### src/rtl/s1_pkg.sv
// Shared definitions for the S1 pipeline: control-word field positions,
// datapath widths, writeback source select and the bus FSM state encoding.
package s1_pkg;

    localparam int unsigned XLEN   = 32;
    localparam int unsigned IP_W   = 30;
    localparam int unsigned REG_AW = 5;
    localparam int unsigned CW_W   = 12;

    // Control-word bit positions
    localparam int unsigned CW_MEM_WE       = 7;
    localparam int unsigned CW_MEM_REQ      = 8;
    localparam int unsigned CW_REG_WE       = 9;
    localparam int unsigned CW_REG_INSEL_LO = 10;
    localparam int unsigned CW_REG_INSEL_HI = 11;

    // Writeback data source
    typedef enum logic [1:0] {
        INSEL_ALU       = 2'd0,
        INSEL_UPPER_IMM = 2'd1,
        INSEL_MEM       = 2'd2,
        INSEL_PC4       = 2'd3
    } reg_insel_t;

    // Load/store bus state: BUS_REQ once an access has waited at least one cycle
    typedef enum logic {
        BUS_IDLE = 1'b0,
        BUS_REQ  = 1'b1
    } bus_state_t;

endpackage

### src/rtl/mem_wb_stage.sv
// Memory + writeback stage of the S1 pipeline.
// Holds one execute-stage result in a stage register, runs the load/store
// bus handshake (stalling upstream while an access is outstanding, with an
// optional timeout), and registers the register-file write port.
// Ports:
//   clk, rst (sync, active-high), clk_en (global advance enable)
//   valid_in, control_word, rd_in, alu_result, store_data, upper_imm, ip_in : from execute
//   stall                                      : upstream must hold its inputs
//   mem_req, mem_we, mem_addr, mem_wdata       : bus request (combinational from stage reg)
//   mem_rdata, mem_ack                         : bus response
//   reg_we, rd_addr, reg_din                   : register-file write port (registered)
//   bus_err                                    : sticky timeout flag
module mem_wb_stage
    import s1_pkg::*;
#(
    parameter int unsigned TIMEOUT = 16
) (
    input  logic              clk,
    input  logic              rst,
    input  logic              clk_en,
    input  logic              valid_in,
    input  logic [CW_W-1:0]   control_word,
    input  logic [REG_AW-1:0] rd_in,
    input  logic [XLEN-1:0]   alu_result,
    input  logic [XLEN-1:0]   store_data,
    input  logic [XLEN-1:0]   upper_imm,
    input  logic [IP_W-1:0]   ip_in,
    output logic              stall,
    output logic              mem_req,
    output logic              mem_we,
    output logic [IP_W-1:0]   mem_addr,
    output logic [XLEN-1:0]   mem_wdata,
    input  logic [XLEN-1:0]   mem_rdata,
    input  logic              mem_ack,
    output logic              reg_we,
    output logic [REG_AW-1:0] rd_addr,
    output logic [XLEN-1:0]   reg_din,
    output logic              bus_err
);

    localparam int unsigned       CNT_W    = (TIMEOUT > 2) ? $clog2(TIMEOUT) : 1;
    localparam logic [CNT_W-1:0]  CNT_LAST = (TIMEOUT == 0) ? '0 : CNT_W'(TIMEOUT - 1);

    // Stage register
    logic              s_valid_q;
    logic [CW_W-1:0]   s_cw_q;
    logic [REG_AW-1:0] s_rd_q;
    logic [XLEN-1:0]   s_alu_q;
    logic [XLEN-1:0]   s_sd_q;
    logic [XLEN-1:0]   s_uimm_q;
    logic [IP_W-1:0]   s_ip_q;

    // Bus FSM and timeout counter
    bus_state_t        state_q, state_d;
    logic [CNT_W-1:0]  cnt_q, cnt_d, cnt_cur;

    // Writeback registers
    logic              reg_we_q, reg_we_d;
    logic [REG_AW-1:0] rd_addr_q;
    logic [XLEN-1:0]   reg_din_q, reg_din_d;
    logic              bus_err_q;

    logic              mem_active;
    logic              timeout_hit;
    logic              advance;
    logic [IP_W-1:0]   ip_next;
    reg_insel_t        insel;

    assign mem_active = s_valid_q & s_cw_q[CW_MEM_REQ];
    // Counter is only meaningful once the access has waited; first cycle counts as 0
    assign cnt_cur     = (state_q == BUS_REQ) ? cnt_q : '0;
    assign timeout_hit = (TIMEOUT != 0) && mem_active && !mem_ack && (cnt_cur == CNT_LAST);
    assign stall       = mem_active & ~mem_ack & ~timeout_hit;
    assign advance     = clk_en & ~stall;

    assign mem_req   = mem_active;
    assign mem_we    = mem_active & s_cw_q[CW_MEM_WE];
    assign mem_addr  = s_alu_q[XLEN-1:2];
    assign mem_wdata = s_sd_q;

    assign ip_next = s_ip_q + IP_W'(1);
    assign insel   = reg_insel_t'(s_cw_q[CW_REG_INSEL_HI:CW_REG_INSEL_LO]);

    // Bus FSM next state and wait-cycle counting
    always_comb begin
        state_d = state_q;
        cnt_d   = cnt_q;
        if (clk_en) begin
            if (stall) begin
                state_d = BUS_REQ;
                if (TIMEOUT != 0) begin
                    cnt_d = cnt_cur + CNT_W'(1);
                end
            end else begin
                state_d = BUS_IDLE;
                cnt_d   = '0;
            end
        end
    end

    // Writeback source select; a timed-out access retires without writing
    always_comb begin
        reg_we_d  = s_valid_q & s_cw_q[CW_REG_WE] & ~timeout_hit;
        reg_din_d = s_alu_q;
        unique case (insel)
            INSEL_ALU:       reg_din_d = s_alu_q;
            INSEL_UPPER_IMM: reg_din_d = s_uimm_q;
            INSEL_MEM:       reg_din_d = s_cw_q[CW_MEM_REQ] ? mem_rdata : '0;
            INSEL_PC4:       reg_din_d = {ip_next, 2'b00};
            default:         reg_din_d = s_alu_q;
        endcase
    end

    always_ff @(posedge clk) begin
        if (rst) begin
            state_q   <= BUS_IDLE;
            cnt_q     <= '0;
            s_valid_q <= 1'b0;
            s_cw_q    <= '0;
            s_rd_q    <= '0;
            s_alu_q   <= '0;
            s_sd_q    <= '0;
            s_uimm_q  <= '0;
            s_ip_q    <= '0;
            reg_we_q  <= 1'b0;
            rd_addr_q <= '0;
            reg_din_q <= '0;
            bus_err_q <= 1'b0;
        end else begin
            state_q <= state_d;
            cnt_q   <= cnt_d;
            if (advance) begin
                s_valid_q <= valid_in & (|control_word);
                s_cw_q    <= control_word;
                s_rd_q    <= rd_in;
                s_alu_q   <= alu_result;
                s_sd_q    <= store_data;
                s_uimm_q  <= upper_imm;
                s_ip_q    <= ip_in;
                reg_we_q  <= reg_we_d;
                rd_addr_q <= s_rd_q;
                reg_din_q <= reg_din_d;
                bus_err_q <= bus_err_q | timeout_hit;
            end
        end
    end

    assign reg_we  = reg_we_q;
    assign rd_addr = rd_addr_q;
    assign reg_din = reg_din_q;
    assign bus_err = bus_err_q;

endmodule
### config.mk
export PLATFORM = ihp-sg13g2
export DESIGN_NAME = mem_wb_stage
export DESIGN_NICKNAME = d
export VERILOG_FILES = /design/src/rtl/s1_pkg.sv /design/src/rtl/mem_wb_stage.sv
export SDC_FILE = /design/constraint.sdc
export NUM_CORES = 1
export LEC_CHECK = 0
export BUFFER_PORTS_ARGS = -buffer_cell sg13g2_buf_2
export CAP_MARGIN = 0
export CORE_MARGIN = 18
export CORE_UTILIZATION = 54
export DETAILED_ROUTE_END_ITERATION = 12
export GPL_ROUTABILITY_DRIVEN = 1
export HOLD_SLACK_MARGIN = 0.02
export PLACE_DENSITY = 0.83
export SLEW_MARGIN = 20
export SYNTH_ARGS = -nofsm -noshare
export SYNTH_HDL_FRONTEND = slang
export SYNTH_SLANG_ARGS = --single-unit
### constraint.sdc
create_clock -name clk -period 1.9 [get_ports clk]
set_clock_uncertainty 0.2 [all_clocks]
set_input_delay 0 -clock clk [delete_from_list [all_inputs] [get_ports clk]]
set_output_delay 0 -clock clk [all_outputs]
set_load 0.05 [all_outputs]
### ihp-sg13g2_excerpts/config.mk
# Excerpt of ihp-sg13g2/config.mk
# The design's config.mk overrides what is set with ?=.
export DONT_USE_CELLS += \
sg13g2_lgcp_1 \
sg13g2_sighold \
sg13g2_slgcp_1 \
sg13g2_dfrbp_2
export IO_PLACER_V ?= Metal2
export IO_PLACER_H ?= Metal3
export MIN_ROUTING_LAYER    ?= Metal2
export MAX_ROUTING_LAYER    ?= Metal5
### ihp-sg13g2_excerpts/tech.lef
# Excerpt of ihp-sg13g2/lef/sg13g2_tech.lef
LAYER Metal2
  TYPE ROUTING ;
  DIRECTION VERTICAL ;
  PITCH 0.48 ;
  WIDTH 0.20 ;
END Metal2
LAYER Metal3
  TYPE ROUTING ;
  DIRECTION HORIZONTAL ;
  PITCH 0.42 ;
  WIDTH 0.20 ;
END Metal3
LAYER Metal4
  TYPE ROUTING ;
  DIRECTION VERTICAL ;
  PITCH 0.48 ;
  WIDTH 0.20 ;
END Metal4
LAYER Metal5
  TYPE ROUTING ;
  DIRECTION HORIZONTAL ;
  PITCH 0.42 ;
  WIDTH 0.20 ;
END Metal5
# Excerpt of ihp-sg13g2/lef/sg13g2_stdcell.lef
SITE CoreSite
  CLASS CORE ;
  SIZE 0.48 BY 3.78 ;
END CoreSite
### ihp-sg13g2_excerpts/setRC.tcl
# Excerpt of ihp-sg13g2/setRC.tcl
# Resistance in kohm and capacitance in pF, per um of wire. Final timing uses extracted values instead.
set_layer_rc -layer Metal2 -resistance 2.53519E-03 -capacitance 1.69121E-04
set_layer_rc -layer Metal3 -resistance 1.54329E-03 -capacitance 1.82832E-04
set_layer_rc -layer Metal4 -resistance 6.31424E-04 -capacitance 1.66454E-04
set_layer_rc -layer Metal5 -resistance 6.84051E-04 -capacitance 8.57431E-05
set_wire_rc -signal -resistance 2.07259E-03 -capacitance 1.73072E-04
set_wire_rc -clock -resistance 2.48603E-03 -capacitance 1.44812E-04
### ihp-sg13g2_excerpts/cells.lib
/* Excerpt of the cell library that the flow read, with its values unchanged. It holds, for a
   selection of cell families, the type with the most total area after synthesis (run 1). It also
   covers part of the worst setup path after layout (run 1). Delay tables are given for some arcs of
   that path. Where several tables fit an arc's edges, the slowest sets its delay; tables that set
   no delay on this path are left out. Everything else is left out. */
/* ihp-sg13g2/lib/sg13g2_stdcell_typ_1p20V_25C.lib */
library (sg13g2_stdcell_typ_1p20V_25C) {
  delay_model : table_lookup;
  capacitive_load_unit (1,pf);
  leakage_power_unit : "1pW";
  time_unit : "1ns";
  voltage_unit : "1V";
  input_threshold_pct_fall : 50;
  input_threshold_pct_rise : 50;
  nom_temperature : 25;
  nom_voltage : 1.2;
  output_threshold_pct_fall : 50;
  output_threshold_pct_rise : 50;
  slew_lower_threshold_pct_fall : 20;
  slew_lower_threshold_pct_rise : 20;
  slew_upper_threshold_pct_fall : 80;
  slew_upper_threshold_pct_rise : 80;
  operating_conditions (sg13g2_stdcell_typ_1p20V_25C) {
    process : 1;
    temperature : 25;
    voltage : 1.2;
  }
  lu_table_template (TIMING_DELAY_7x7ds1) {
    variable_1 : input_net_transition;
    variable_2 : total_output_net_capacitance;
  }
  cell (sg13g2_a21o_1) {
    area : 12.7008;
    pin (X) {
      direction : "output";
      function : "((A1*A2)+B1)";
      timing () {
        related_pin : "B1";
        timing_sense : positive_unate;
        timing_type : combinational;
        when : "(A1 * !A2)";
        cell_fall (TIMING_DELAY_7x7ds1) {
          index_1 ("0.0186, 0.0966, 0.174, 0.3294, 0.6408, 1.263, 2.5074");
          index_2 ("0.001, 0.0234, 0.039, 0.0648, 0.108, 0.18, 0.3");
          values ( \
            "0.0901402, 0.154753, 0.190701, 0.248833, 0.345181, 0.505336, 0.771759", \
            "0.12255, 0.187535, 0.223801, 0.282021, 0.378277, 0.538487, 0.805015", \
            "0.146158, 0.212662, 0.249121, 0.307515, 0.404032, 0.564307, 0.83072", \
            "0.180788, 0.24963, 0.286374, 0.344934, 0.441959, 0.602351, 0.869126", \
            "0.228856, 0.303456, 0.340949, 0.39918, 0.496167, 0.656833, 0.923722", \
            "0.291131, 0.376099, 0.414691, 0.472539, 0.569275, 0.729958, 0.997325", \
            "0.370661, 0.475097, 0.517637, 0.578478, 0.676273, 0.835808, 1.10286" \
          );
        }
      }
    }
    pin (A1) {
      direction : "input";
      capacitance : 0.00271758;
      rise_capacitance : 0.00270998;
      fall_capacitance : 0.00272519;
    }
    pin (A2) {
      direction : "input";
      capacitance : 0.00280734;
      rise_capacitance : 0.00285139;
      fall_capacitance : 0.00276328;
    }
    pin (B1) {
      direction : "input";
      capacitance : 0.00263163;
      rise_capacitance : 0.00269596;
      fall_capacitance : 0.00256731;
    }
  }
  cell (sg13g2_a21oi_1) {
    area : 9.072;
    cell_leakage_power : 114.477;
    pin (Y) {
      direction : "output";
      function : "!((A1*A2)+B1)";
    }
    pin (A1) {
      direction : "input";
      capacitance : 0.00301392;
      rise_capacitance : 0.00298592;
      fall_capacitance : 0.00304192;
    }
    pin (A2) {
      direction : "input";
      capacitance : 0.00304949;
      rise_capacitance : 0.00309582;
      fall_capacitance : 0.00300316;
    }
    pin (B1) {
      direction : "input";
      capacitance : 0.00287829;
      rise_capacitance : 0.0029488;
      fall_capacitance : 0.00280779;
    }
  }
  cell (sg13g2_buf_1) {
    area : 7.2576;
    cell_leakage_power : 110.317;
    pin (X) {
      direction : "output";
      function : "A";
      timing () {
        related_pin : "A";
        timing_sense : positive_unate;
        timing_type : combinational;
        cell_fall (TIMING_DELAY_7x7ds1) {
          index_1 ("0.0186, 0.0966, 0.174, 0.3294, 0.6408, 1.263, 2.5074");
          index_2 ("0.001, 0.0234, 0.039, 0.0648, 0.108, 0.18, 0.3");
          values ( \
            "0.0526983, 0.107891, 0.142774, 0.200168, 0.296146, 0.455843, 0.722237", \
            "0.0854813, 0.142136, 0.177085, 0.234525, 0.330515, 0.491617, 0.756459", \
            "0.105421, 0.163464, 0.198522, 0.256115, 0.352066, 0.511884, 0.778005", \
            "0.132725, 0.194589, 0.229552, 0.287209, 0.383192, 0.54323, 0.809102", \
            "0.16867, 0.237272, 0.27227, 0.32979, 0.425438, 0.585066, 0.851331", \
            "0.212305, 0.292907, 0.329177, 0.387075, 0.482603, 0.641712, 0.908017", \
            "0.262584, 0.362418, 0.402889, 0.463657, 0.559591, 0.719389, 0.985341" \
          );
        }
      }
    }
    pin (A) {
      direction : "input";
      capacitance : 0.00226339;
      rise_capacitance : 0.00229273;
      fall_capacitance : 0.00223405;
    }
  }
  cell (sg13g2_dfrbpq_1) {
    area : 48.9888;
    cell_leakage_power : 510.516;
    pin (Q) {
      direction : "output";
      function : "IQ";
    }
    pin (CLK) {
      direction : "input";
      capacitance : 0.00276968;
      rise_capacitance : 0.00296935;
      fall_capacitance : 0.00253673;
    }
    pin (D) {
      direction : "input";
      capacitance : 0.00141962;
      rise_capacitance : 0.00140953;
      fall_capacitance : 0.00142972;
    }
    pin (RESET_B) {
      direction : "input";
      capacitance : 0.00508666;
      rise_capacitance : 0.00509659;
      fall_capacitance : 0.00507838;
    }
    ff (IQ,IQN) {
      clear : "RESET_B'";
      clocked_on : "CLK";
      next_state : "D";
    }
  }
  cell (sg13g2_nand2_1) {
    area : 7.2576;
    cell_leakage_power : 81.2456;
    pin (Y) {
      direction : "output";
      function : "!(A*B)";
      timing () {
        related_pin : "B";
        timing_sense : negative_unate;
        timing_type : combinational;
        cell_rise (TIMING_DELAY_7x7ds1) {
          index_1 ("0.0186, 0.0966, 0.174, 0.3294, 0.6408, 1.263, 2.5074");
          index_2 ("0.001, 0.0234, 0.039, 0.0648, 0.108, 0.18, 0.3");
          values ( \
            "0.0264791, 0.090237, 0.133536, 0.204924, 0.324401, 0.523744, 0.855106", \
            "0.0522366, 0.133473, 0.178013, 0.249646, 0.36911, 0.568743, 0.899858", \
            "0.0659379, 0.1681, 0.217453, 0.29175, 0.411651, 0.610547, 0.942475", \
            "0.0840519, 0.222351, 0.284003, 0.369849, 0.497313, 0.699015, 1.03054", \
            "0.106256, 0.301444, 0.384298, 0.495999, 0.649235, 0.869541, 1.20945", \
            "0.131124, 0.403961, 0.522651, 0.673976, 0.877915, 1.15026, 1.53505", \
            "0.154918, 0.530652, 0.699457, 0.919187, 1.20134, 1.57142, 2.06205" \
          );
        }
      }
    }
    pin (A) {
      direction : "input";
      capacitance : 0.00288593;
      rise_capacitance : 0.00292764;
      fall_capacitance : 0.00284422;
    }
    pin (B) {
      direction : "input";
      capacitance : 0.00297812;
      rise_capacitance : 0.00309603;
      fall_capacitance : 0.0028602;
    }
  }
  cell (sg13g2_o21ai_1) {
    area : 9.072;
    cell_leakage_power : 126.64;
    pin (Y) {
      direction : "output";
      function : "!((A1+A2)*B1)";
    }
    pin (A1) {
      direction : "input";
      capacitance : 0.00337155;
      rise_capacitance : 0.00346418;
      fall_capacitance : 0.00327892;
    }
    pin (A2) {
      direction : "input";
      capacitance : 0.0033406;
      rise_capacitance : 0.00352754;
      fall_capacitance : 0.00315366;
    }
    pin (B1) {
      direction : "input";
      capacitance : 0.00320963;
      rise_capacitance : 0.00329962;
      fall_capacitance : 0.00311964;
    }
  }
}
# After elaboration in Yosys (flattened, before gate mapping)
# Index checks and enable logic that the tools add are counted.
# op_classes
n_eq_ne	4
n_addsub	2
magnitude_cmp	0
mux	5
n_bitwise	12
reduce_logical	5
n_div	0
multipliers	0
shift	0
# ops
op	n
case mux 32 bit (4 select lines)	1
2-to-1 mux 32 bit	1
adder 30 x 1 -> 30 bit (second input constant)	1
OR reduction 12 bit	1
AND 1 bit	8
2-to-1 mux 4 bit	2
adder 4 x 1 -> 4 bit (second input constant)	1
equality test 2 bit (second input constant)	2
equality test 4 bit (second input constant)	1
NOT 1 bit	3
equality test 2 x 1 -> 1 bit (second input constant)	1
logical AND 1 bit	2
logical NOT 2 bit	1
logical NOT 1 bit	1
2-to-1 mux 1 bit	1
bitwise OR 1 bit	1
# word_totals
mem_bits_rw	0
latchBits	0
mem_count	0
register_bits	188
elab_cells	41
mem_bits_ro	0

# Logic depth before layout (Yosys ltp)
# Gate-level depths: netlist (run 1).
# logic_depth
word_depth	7
depth_mapped	10

# Worst setup path before layout (run 1)
# Ideal clock, no wire load.
# synth_path
kind	register -> register
start	register cnt_q[1]
end	register s_sd_q[10] (netlist: mem_wdata[10])
setup_slack_ps	370
path_stages_with_launch	10
synth_period_minus_slack_ps	1530
setup_time_ps	126
required_ps	1574
n_path_buf	3
arrival_time_ps	1204
cell_sequence	dfrbpq_1 > and4_1 > a21o_1 > inv_1 > nor2_1 > buf_2 > buf_2 > buf_2 > nand2_1 > a21oi_1
# synth_between
elab_chain_len	7
# synth_rtl
element	line	source
start: declaration	mem_wb_stage.sv:55	logic [CNT_W-1:0] cnt_q, cnt_d, cnt_cur;
start signal: assignment	mem_wb_stage.sv:131	cnt_q <= cnt_d;
2-to-1 mux 4 bit	mem_wb_stage.sv:71	assign cnt_cur = (state_q == BUS_REQ) ? cnt_q : '0;
equality test 4 bit	mem_wb_stage.sv:72	assign timeout_hit = (TIMEOUT != 0) && mem_active && !mem_ack && (cnt_cur == CNT_LAST);
logical AND 1 bit	mem_wb_stage.sv:72	
NOT 1 bit	mem_wb_stage.sv:73	assign stall = mem_active & ~mem_ack & ~timeout_hit;
AND 1 bit	mem_wb_stage.sv:73	
via stall	mem_wb_stage.sv:28	output logic stall,
NOT 1 bit	mem_wb_stage.sv:74	assign advance = clk_en & ~stall;
AND 1 bit	mem_wb_stage.sv:74	
end signal: assignment	mem_wb_stage.sv:137	s_sd_q <= store_data;
end: declaration	mem_wb_stage.sv:49	logic [XLEN-1:0] s_sd_q;
# The timed path passes the listed nets, and every way through them passes these cells.
# A chain may end at the register's enable or synchronous reset.

# Worst setup path after layout (run 1)
# layout_path
start	register s_valid_q
end	register s_uimm_q[26]
# layout_between
elab_chain_len	7
word_cells_on_any_way	8
# layout_rtl
element	line	source
start: declaration	mem_wb_stage.sv:45	logic s_valid_q;
start signal: assignment	mem_wb_stage.sv:133	s_valid_q <= valid_in & (|control_word);
AND 1 bit *	mem_wb_stage.sv:69	assign mem_active = s_valid_q & s_cw_q[CW_MEM_REQ];
logical AND 1 bit (2 in series)	mem_wb_stage.sv:72	
NOT 1 bit	mem_wb_stage.sv:73	
AND 1 bit *	mem_wb_stage.sv:73	
NOT 1 bit *	mem_wb_stage.sv:74	
AND 1 bit *	mem_wb_stage.sv:74	
end signal: assignment	mem_wb_stage.sv:138	s_uimm_q <= upper_imm;
end: declaration	mem_wb_stage.sv:50	logic [XLEN-1:0] s_uimm_q;
# Mark *: on every way between the ends. The rest lies on a longest branch, timed or not.

# The excerpt's cells in the synthesized netlist (run 1)
# synth_cell_usage
lib_cell	n	area_um2
dfrbpq_1	181	8867.0
nand2_1	309	2242.6
a21oi_1	221	2004.9
buf_1	96	696.7
o21ai_1	61	553.4
a21o_1	1	12.7
other types (24)	254	2550.9
total	1123	16928.2

# Slew, load and delay along the final worst setup path (run 1)
# With extracted wires. A load is pins plus wire; the timer also models wire resistance, so a delay can differ from the table's value at that load.
# layout_path_start
kind	register -> register
launch_clk_at_ns	0.3784
# layout_path_arcs
lib_cell	pins	edges	input_wire_delay_ns	input_slew_ns	load_pF	cell_delay_ns	out_arrival_ns
dfrbpq_1	CLK->Q	rise->rise	0.0000	0.0349	0.0213	0.2232	0.6017
nand3b_1	B->Y	rise->fall	0.0002	0.0936	0.0166	0.1809	0.7827
a21o_1	B1->X	fall->fall	0.0002	0.1616	0.0103	0.1700	0.9528
buf_1	A->X	fall->fall	0.0001	0.0499	0.0150	0.1005	1.0534
nand2_1	B->Y	fall->rise	0.0003	0.0552	0.0358	0.1450	1.1987
buf_1	A->X	rise->rise	0.0004	0.1561	0.0356	0.1997	1.3988
buf_1	A->X	rise->rise	0.0006	0.1511	0.0453	0.2254	1.6248
nand2_1	B->Y	rise->fall	0.0006	0.1898	0.0152	0.1555	1.7810
a21oi_1	A2->Y	fall->rise	0.0004	0.1161	0.0205	0.2082	1.9895
# layout_capture
arrival_time_ns	1.9902
required_ns	1.9040
setup_slack_ns	-0.0863

==> run metrics, run 1 <==
Die ar. 0.0454 mm^2; vias in the first global route 12100; Seq/Total Area, Yosys 52.4%; htree depth 5; first-pass GRT wire length between 90000 and 100000 um; WL final 76500 um; transition time of the tightest slew-check pin 526 ps; Final min period a little under 2000 ps; RSZ-0062 raised after global routing yes; CP Capture Type register; drt pass-1 iters 5; period utilization 105%; worst reg-to-reg path cell count 8; PortBufs 283; register bit total from synthesis 181; I/O pin count 284; Final Hold Vio Count 0; Syn Std Cell Area 0.0169 mm^2; total clock sinks 181; routed vias/inst between 6 and 7; Synth Instances 1123; hold-critical path endpoint s_ip_q[4]; Pwr per Cell Area 393 mW/mm^2; Root Buffer buf_8; Die X about 210 um; initial drt markers 1950; CTS tree done; max-fanout violation count 1; Area growth syn-to-layout 65.5%; worst-skew pair later-pin latency 380 ps; largest net degree at the start of global routing 17; fin area 0.0280 mm^2; WL per Instance 38.2 um; initial antenna violation count 0; Layout Nets 2173; outcome finished with violations; Hold Path Class input pin to register; Synth Warn # 1; Max VDD drop roughly 0.013 V; gr usage total 18.9%; Vias between 10000 and 15000; Unique masters post-synth 30; Max Fclk 0.503 GHz; die height ~210 um; Static Leak 511 nW; final setup margin -86.3 ps; # Taps 0; critical path fanouts, max 8; FP Rows 46; Max-Cap Viols 0; n_diodes 0; DP Area 0.0208 mm^2; final setup vio count 6; Core ar. 0.0307 mm^2; failing checks max-fanout violations, negative setup slack; Antenna Violating Nets Remaining 0; CP startpoint kind register; Setup CP Type register to register; synthesized area per cell 15.1 um^2; gpl congestion approximately 0.59; Hold Crit Start ip_in[4]; hold_ws slightly above 50 ps; CTS max path bufs 3; CP Data Arrival Time 1990 ps; final slew viol count 0; share of cells above drive strength 1 a little under a fifth; origin of the critical flop-to-flop path s_valid_q; Worst-path clk slew 30 ps; hpwl dp 34900 um; slew margin rel. 79.0%; hold path depth 4; FF-to-FF setup slack -90 ps; total CTS buffers 49; Fill cells about 660; CP required 1900 ps; worst reg2reg endpoint s_uimm_q[26]; total grt overflow 0; DRC 0; Initial Utilization 55.1%
[layout make-up]
class | count | area, um^2 | share of cell area [%]
Multi-Input combinational cell | 800 | 6950 | 24.8
Clock inverter | 11 | 59.9 | 0.214
Timing Repair Buffer | 767 | 9250 | 33.0
Inverter | 13 | 70.8 | 0.253
Sequential cell | 181 | 8870 | 31.7
Tie cell | 181 | 1310 | 4.69
Clock buffer | 49 | 1500 | 5.37
[cells by family (layout without fill, tap and decap cells)]
logic type / Yosys count / after routing / synth area share [%]
AOI/OAI and AO/OA: 290 / 290 / 15.7
xor gates and xnor gates: 16 / 16 / 1.37
buffers and inverters: 141 / 840 / 6.57
DFF: 181 / 181 / 52.4
muxes: 5 / 5 / 0.536
other: 1 / 181 / 0.0429
and+or+nand+nor: 489 / 489 / 23.4
[where the power goes]
group / switching (mW) / internal [mW] / total, mW
registers: 0.121 / 5.39 / 5.51
logic: 0.832 / 0.686 / 1.52
clock network: 1.47 / 2.52 / 3.99
total: 2.42 / 8.59 / 11.0
[worst max-delay path: stages, from the launching register on]
cell and delay, ps:
dfrbpq_1 220, nand3b_1 180, a21o_1 170, buf_1 100, nand2_1 140, buf_1 200, buf_1 230, nand2_1 160
a21oi_1 210
[cells in the final DEF (no fill, tap or decap), types with 4 or more instances in the layout]
master and n:
buf_8 34, buf_2 296, dfrbpq_1 179, and2_1 6, a22oi_1 4, o21ai_1 61
nor3_1 18, a21oi_1 220, nor4_1 17, nand4_1 9, buf_16 16, nor2_1 36
nand2_1 309, nor4_2 5, buf_1 123, xor2_1 9, inv_1 24, dlygate4sd3_1 339
a21oi_2 4, buf_4 8, mux2_1 5, and3_1 5, nand2b_1 7, xnor2_1 7
nor2b_1 32, tiehi 181, nand3_1 38
[how the worst max path moves through the flow]
stage	from	end	slack [ps]
floorplan	cnt_q[1]	mem_wdata[10]	370
global placement	s_ip_q[2]	reg_din[26]	200
detailed placement	s_ip_q[0]	reg_din[26]	160
CTS	cnt_q[0]	mem_wdata[10]	40
global route	s_valid_q	s_uimm_q[26]	-160
finish	s_valid_q	s_uimm_q[26]	-90
[flip-flops by register name, summed over array words and instances (netlist names)]
name / cells
state_q: 1
reg_we: 1
reg_din: 32
s_alu_q: 32
bus_err: 1
s_ip_q: 30
cnt_q: 4
s_rd_q: 5
s_uimm_q: 32
rd_addr: 5
mem_wdata: 32
s_cw_q: 5
s_valid_q: 1
[metal layers]
metal   GRT usage, %  share of wire (%)  wire (um)  vias up
Metal2          49.3                 42      32300     6257
Metal3          24.2                 35      27000     1818
Metal1             -                  -          -     5455
Metal5        0.0540               0.65        501        -
Metal4          5.79                 22      16700      100
[metrics by stage]
| stage | cells | power, mW | utilization [%] | setup TNS [ps] | worst slack (ps) |
|---|---|---|---|---|---|
| final | 2002 | 11.0 | 91.2 | -211 | -86.3 |
| after global routing | 2002 | 11.2 | 91.2 | -2050 | -163 |
| after floorplan | 1303 | 6.05 | - | 0 | 370 |
| after detailed placement | 1594 | 6.42 | 67.7 | 0 | 164 |
| after CTS | 1986 | 10.6 | 90.5 | 0 | 35.2 |
| after global placement | 1594 | 6.39 | 67.7 | 0 | 201 |
[synth_stat cells]
master      n  share of area [%]
nand2_1   309                 13
a21oi_1   221                 12
dfrbpq_1  181                 52
buf_1      96                4.1
o21ai_1    61                3.3
nand3_1    38                2.0
nor2_1     37                1.6
nor2b_1    32                1.7
buf_2      27                1.4
nor3_1     18               0.96
nor4_1     17                1.1
inv_1      13               0.42
nand4_1     9               0.58
xor2_1      9               0.77
nand2b_1    7               0.38
xnor2_1     7               0.60
and2_1      6               0.32
and3_1      5               0.38
mux2_1      5               0.54
nor4_2      5               0.64
a22oi_1     4               0.26
a21oi_2     3               0.26
buf_8       3               0.42
and4_1      2               0.17
buf_4       2               0.17
nand3b_1    2               0.15
a21o_1      1              0.075
or2_1       1              0.054
or4_1       1              0.086
tiehi       1              0.043
[repair_timing]
item / CTS / global route
hold buffers: 332 / 8
setup buffers: 0 / 9
resized for setup: 0 / 13
hold endpoints to repair: 177 / 6
setup endpoints to repair: 0 / 120
No activity file was read; power rests on OpenSTA's default activity.
==> inputs of run 2 (changes only) <==
--- a/config.mk
+++ b/config.mk
@@ -14,4 +14,5 @@
 export HOLD_SLACK_MARGIN = 0.02
 export PLACE_DENSITY = 0.83
+export REMOVE_ABC_BUFFERS = 1
 export SLEW_MARGIN = 20
 export SYNTH_ARGS = -nofsm -noshare
==> constraint.sdc (replaced) <==
create_clock -name clk -period 1.9 [get_ports clk]
set_clock_uncertainty 0.2 [all_clocks]
set_input_delay 0 -clock clk [delete_from_list [all_inputs] [get_ports clk]]
set_output_delay 0 -clock clk [all_outputs]
set_load 0.01 [all_outputs]
==> run 2 against run 1 <==
The flow finishes with violations (max-fanout violations). Fmax increased by 6.4%. Core utilization is 0.44 points lower. Clock power down 2%. Combinational power is 13% lower. Wire length down 6.8%. Power decreased by 2.3%. Largest cell class unchanged.
==> run metrics, run 2 (same netlist as run 1, synthesis figures left out) <==
Pwr per Cell Area 386 mW/mm^2; final setup TNS 0 ps; CP Data Arrival Time 1890 ps; Overall Power 10.8 mW; CP required 1930 ps; DRC 0; Metal4 wire length around 13000 um; final setup vio count 0; total clock sinks 181; period utilization 98.3%; commonest non-fill, non-tap cells in the layout 326 x dlygate4sd3_1, 308 x nand2_1, 299 x buf_2, 220 x a21oi_1, 181 x tiehi; Die X 213 um; Worst-path clk slew 30 ps; # Taps 0; Layout Nets 2160; n_diodes 0; Die ar. 0.0454 mm^2; worst reg2reg endpoint s_ip_q[5]; CP startpoint kind register; Comb power frac 12.3%; vias in the first global route ~12000; drt pass-1 iters 5; initial antenna violation count 0; outcome finished with violations; Hold Crit Start bus_err; failing checks max-fanout violations; Setup WS pre-CTS 135 ps; max-fanout violation count 1; final setup margin about 33 ps; hold path depth 2; routed vias/inst 6.50; origin of the critical flop-to-flop path cnt_q[2]; commonest non-fill, non-tap cell in the layout dlygate4sd3_1; Root Buffer buf_8; Hold Path Class register to register; Initial Utilization 55.1%; first-pass GRT wire length 97500 um; wire length on Metal3 roughly 27000 um; clock share of power 36.5%; gr usage total 19.2%; DP Area 0.0209 mm^2; slew margin rel. 86.2%; RSZ-0062 raised after global routing yes; Area growth syn-to-layout 64.7%; Core ar. 0.0307 mm^2; PortBufs ~280; Reg power frac 51.2%; final slew viol count 0; WL final ~71000 um; FF-to-FF setup slack 30 ps; Max Fclk 0.536 GHz; initial drt markers 1495; total CTS buffers 49; Max VDD drop 0.00841 V; Max-Cap Viols 0; WL per Instance 35.8 um; hold-critical path endpoint bus_err; FP Rows 46; P_int 8.59 mW; worst reg-to-reg path cell count 9; critical path fanouts, max 8; Static Leak 504 nW; Antenna Violating Nets Remaining 0; CTS tree done; Metal2 WL 31100 um; fin area 0.0279 mm^2; transition time of the tightest slew-check pin 346 ps; worst-skew pair later-pin latency 380 ps; hpwl dp 32700 um; gpl congestion 0.600; share of cells above drive strength 1 18.8%; CTS max path bufs 3; htree depth 5; Final Hold Vio Count 0; Switching Share about a fifth; I/O pin count roughly 280; largest net degree at the start of global routing 17; CP Capture Type register; hold_ws 95.9 ps; die height around 210 um; Setup CP Type register to register; Vias 12900; total grt overflow 0; Final min period ~1900 ps; NetSw 2.17 mW
[run 2: repair_timing]
action / CTS / global route
hold buffers: 326 / 1
resized for setup: 0 / 13
setup buffers: 0 / 5
hold endpoints to repair: 177 / 1
setup endpoints to repair: 0 / 43
[run 2: metrics by stage]
stage                     util [%]  cells
after global routing          90.8   1989
after global placement        68.1   1598
after floorplan                  -   1175
after detailed placement      68.1   1598
after CTS                     90.5   1984
final                         90.8   1989
[run 2: worst max-delay path: stages (launching register included)]
cell	delay [ps]
dfrbpq_1	200
and4_1	190
a21o_1	150
inv_1	70
nor2_2	80
buf_8	100
buf_4	120
nand2_1	80
dlygate4sd3_1	420
a21oi_1	130
[run 2: final cells by class]
cell class,instances,area (um^2)
Inverter,13,70.8
Multi-Input combinational cell,800,6950
Sequential cell,181,8870
Timing Repair Buffer,754,9110
Clock inverter,11,59.9
Tie cell,181,1310
Fill cell,720,2830
Clock buffer,49,1500
[run 2: worst max-delay path by stage]
stage          startpoint       endpoint  cells after the start
2_1_floorplan    cnt_q[1]      s_valid_q                      6
3_3_place_gp     cnt_q[0]  mem_wdata[22]                      9
3_5_place_dp     cnt_q[0]    s_uimm_q[4]                      9
4_1_cts          cnt_q[0]     s_ip_q[13]                      9
5_1_grt          cnt_q[2]  mem_wdata[29]                      9
6_report         cnt_q[2]      s_ip_q[5]                      9
[run 2: power groups by stage]
stage,clock [mW],combinational [mW],sequential [mW]
after CTS,3.77,1.13,5.48
after detailed placement,0,0.726,5.52
after floorplan,0,0.334,5.53
final,3.93,1.32,5.51
after global placement,0,0.710,5.52
after global routing,4.05,1.38,5.52
[run 2: per-layer routing]
metal	track usage [%]	up-vias	part of all wire (%)
Metal1	-	5416	-
Metal5	0	-	0.35
Metal2	48.9	6019	44
Metal3	25.4	1446	38
Metal4	5.71	44	18
==> inputs of run 3 (changes only) <==
- CELL_PAD_IN_SITES_DETAIL_PLACEMENT: default -> 0
- CELL_PAD_IN_SITES_GLOBAL_PLACEMENT: default -> 2
- CORE_UTILIZATION: 54 -> 33
- PLACE_DENSITY: 0.83 -> default
- PLACE_DENSITY_LB_ADDON: default -> 0.1
- clock period: 1.9 -> 1.8 ns (I/O delays scaled with it)
==> run 3 against run 2 <==
Highest routed layer is now Metal4. Clock power rose by 3%. Design area hardly changed. Critical path depth shrank 1. Largest cell class unchanged. Critical endpoint is now s_alu_q[23]. Fmax up 12%. The run still ends with max-fanout violations unresolved. Largest power group unchanged. Sequential cell count did not move.
==> run metrics, run 3 (same netlist as run 1, synthesis figures left out) <==
Antenna Violating Nets Remaining 0; final slew viol count 0; FP Rows 59; total CTS buffers 49; top layer in use Metal4; Layout Nets 2160; Fill cells 2874; CP endpoint s_alu_q[23]; Pwr per Cell Area between 300 and 400 mW/mm^2; gpl congestion 0.569; total grt overflow 0; initial antenna violation count 0; Die ar. approximately 0.069 mm^2; Setup CP Type register to register; worst reg2reg endpoint s_alu_q[23]; RSZ-0062 raised after global routing no; drt pass-1 iters 4; first-pass GRT wire length 74700 um; origin of the critical flop-to-flop path cnt_q[0]; Comb power frac 11.2%; wire length on Metal3 21800 um; Static Leak 1610 nW; vias in the first global route 10800; Reg power frac 52.3%; outcome finished with violations; Hold Path Class input pin to register; htree depth 5; Max VDD drop around 0.0067 V; critical path fanouts, max 8; die height 262 um; FF-to-FF setup slack 130 ps; worst-skew pair later-pin latency about 370 ps; WL final 48900 um; worst reg-to-reg path cell count 8; PortBufs 283; clock share of power between 30% and 40%; commonest non-fill, non-tap cells in the layout 315 x dlygate4sd3_1, 308 x nand2_1, 302 x buf_2, 221 x a21oi_1; total clock sinks 181; largest net degree at the start of global routing 17; routed vias/inst 5.03; commonest non-fill, non-tap cell in the layout dlygate4sd3_1; WL per Instance 24.6 um; Core Util, Final 55.3%; share of cells above drive strength 1 between 10% and 20%; Metal2 WL 26500 um; slew margin rel. 89.3%; Worst-path clk slew 30 ps; Die X 262 um; Max-Cap Viols 0; Vias approximately 10000; I/O pin count 284; CTS max path bufs 3; # Taps 0; final setup TNS 0 ps; Metal4 wire length approximately 600 um; Area growth syn-to-layout 64.7%; hpwl dp 36300 um; P_int 9.06 mW; max-fanout violation count 1; DRC 0; Switching Share 17.9%; CP required 1850 ps; CP Capture Type register; CP startpoint kind register; CP Data Arrival Time 1720 ps; hold_ws 84.9 ps; final setup vio count 0; Max Fclk 0.598 GHz; transition time of the tightest slew-check pin 268 ps; Root Buffer buf_8; Initial Utilization between 30% and 40%; n_diodes 0; Core ar. 0.0504 mm^2; NetSw 1.98 mW; failing checks max-fanout violations; Final Hold Vio Count 0; initial drt markers ~410; Worst Setup SP cnt_q[0]; period utilization 92.9%; gr usage total 9.30%; Final min period between 1500 and 2000 ps; CTS tree done
## run 3: cell count changes in the layout (fill, tap and decap cells not counted)
cell           before  now
dlygate4sd3_1     326  315
dfrbpq_1          179  181
a21oi_1           220  221
buf_4               6    7
buf_1             117  118
a21oi_2             4    3
buf_2             299  302
buf_8              39   45
dfrbpq_2            2    0
## run 3: what timing repair did
| action | CTS | global route |
|---|---|---|
| setup endpoints to repair | 0 | 65 |
| gates resized for setup | 0 | 3 |
| endpoints found under the hold margin | 179 | 0 |
| setup buffers | 0 | 0 |
| hold buffers | 315 | 0 |
## run 3: metal layers
| metal | vias up | global-route usage [%] |
|---|---|---|
| Metal5 | - | 0 |
| Metal2 | 4485 | 23.1 |
| Metal4 | 0 | 0.0815 |
| Metal1 | 5422 | - |
| Metal3 | 101 | 14.9 |
## run 3: critical path, stage by stage, from the launching register on
cell,delay [ps]
dfrbpq_1,220
and4_1,200
a21o_1,150
inv_1,60
nor2_2,100
buf_8,120
nand2_1,50
dlygate4sd3_1,390
a21oi_1,60
## run 3: power groups by stage
| stage | registers [mW] | logic, mW | clock network (mW) |
|---|---|---|---|
| 2_1_floorplan | 5.84 | 0.353 | 0 |
| 3_3_place_gp | 5.83 | 0.814 | 0 |
| 3_5_place_dp | 5.83 | 0.817 | 0 |
| 4_1_cts | 5.78 | 1.23 | 4.10 |
| 5_1_grt | 5.79 | 1.36 | 4.30 |
| 6_report | 5.78 | 1.23 | 4.03 |
## run 3: metrics by stage
stage                     setup slack [ps]  power [mW]  cell area [um^2]  cells
after floorplan                      -3070        6.19             17200   1175
after global placement                 106        6.64             21200   1614
after detailed placement              96.8        6.65             21200   1614
after CTS                             81.6        11.1             27900   1989
after global routing                  31.0        11.4             27900   1989
final                                  128        11.0             27900   1989
## run 3: final cells by class
| type | count | area [um^2] | share of cell area (%) |
|---|---|---|---|
| repair buffers | 754 | 9120 | 32.7 |
| flip-flops and latches | 181 | 8870 | 31.8 |
| multi-input cells | 800 | 6950 | 24.9 |
| clock buffers | 49 | 1500 | 5.39 |
| tie cells | 181 | 1310 | 4.71 |
| inverters | 13 | 70.8 | 0.254 |
| clock inverters | 11 | 59.9 | 0.215 |
## run 3: worst min path at each step
stage,startpoint,endpoint,slack [ps],cells after the start
3_3_place_gp,store_data[15],mem_wdata[15],-30,3
2_1_floorplan,rst,cnt_q[3],-150,1
3_5_place_dp,alu_result[2],s_alu_q[2],-30,3
6_report,mem_rdata[1],reg_din[1],80,6
5_1_grt,mem_rdata[15],reg_din[15],80,6
4_1_cts,mem_rdata[1],reg_din[1],50,6
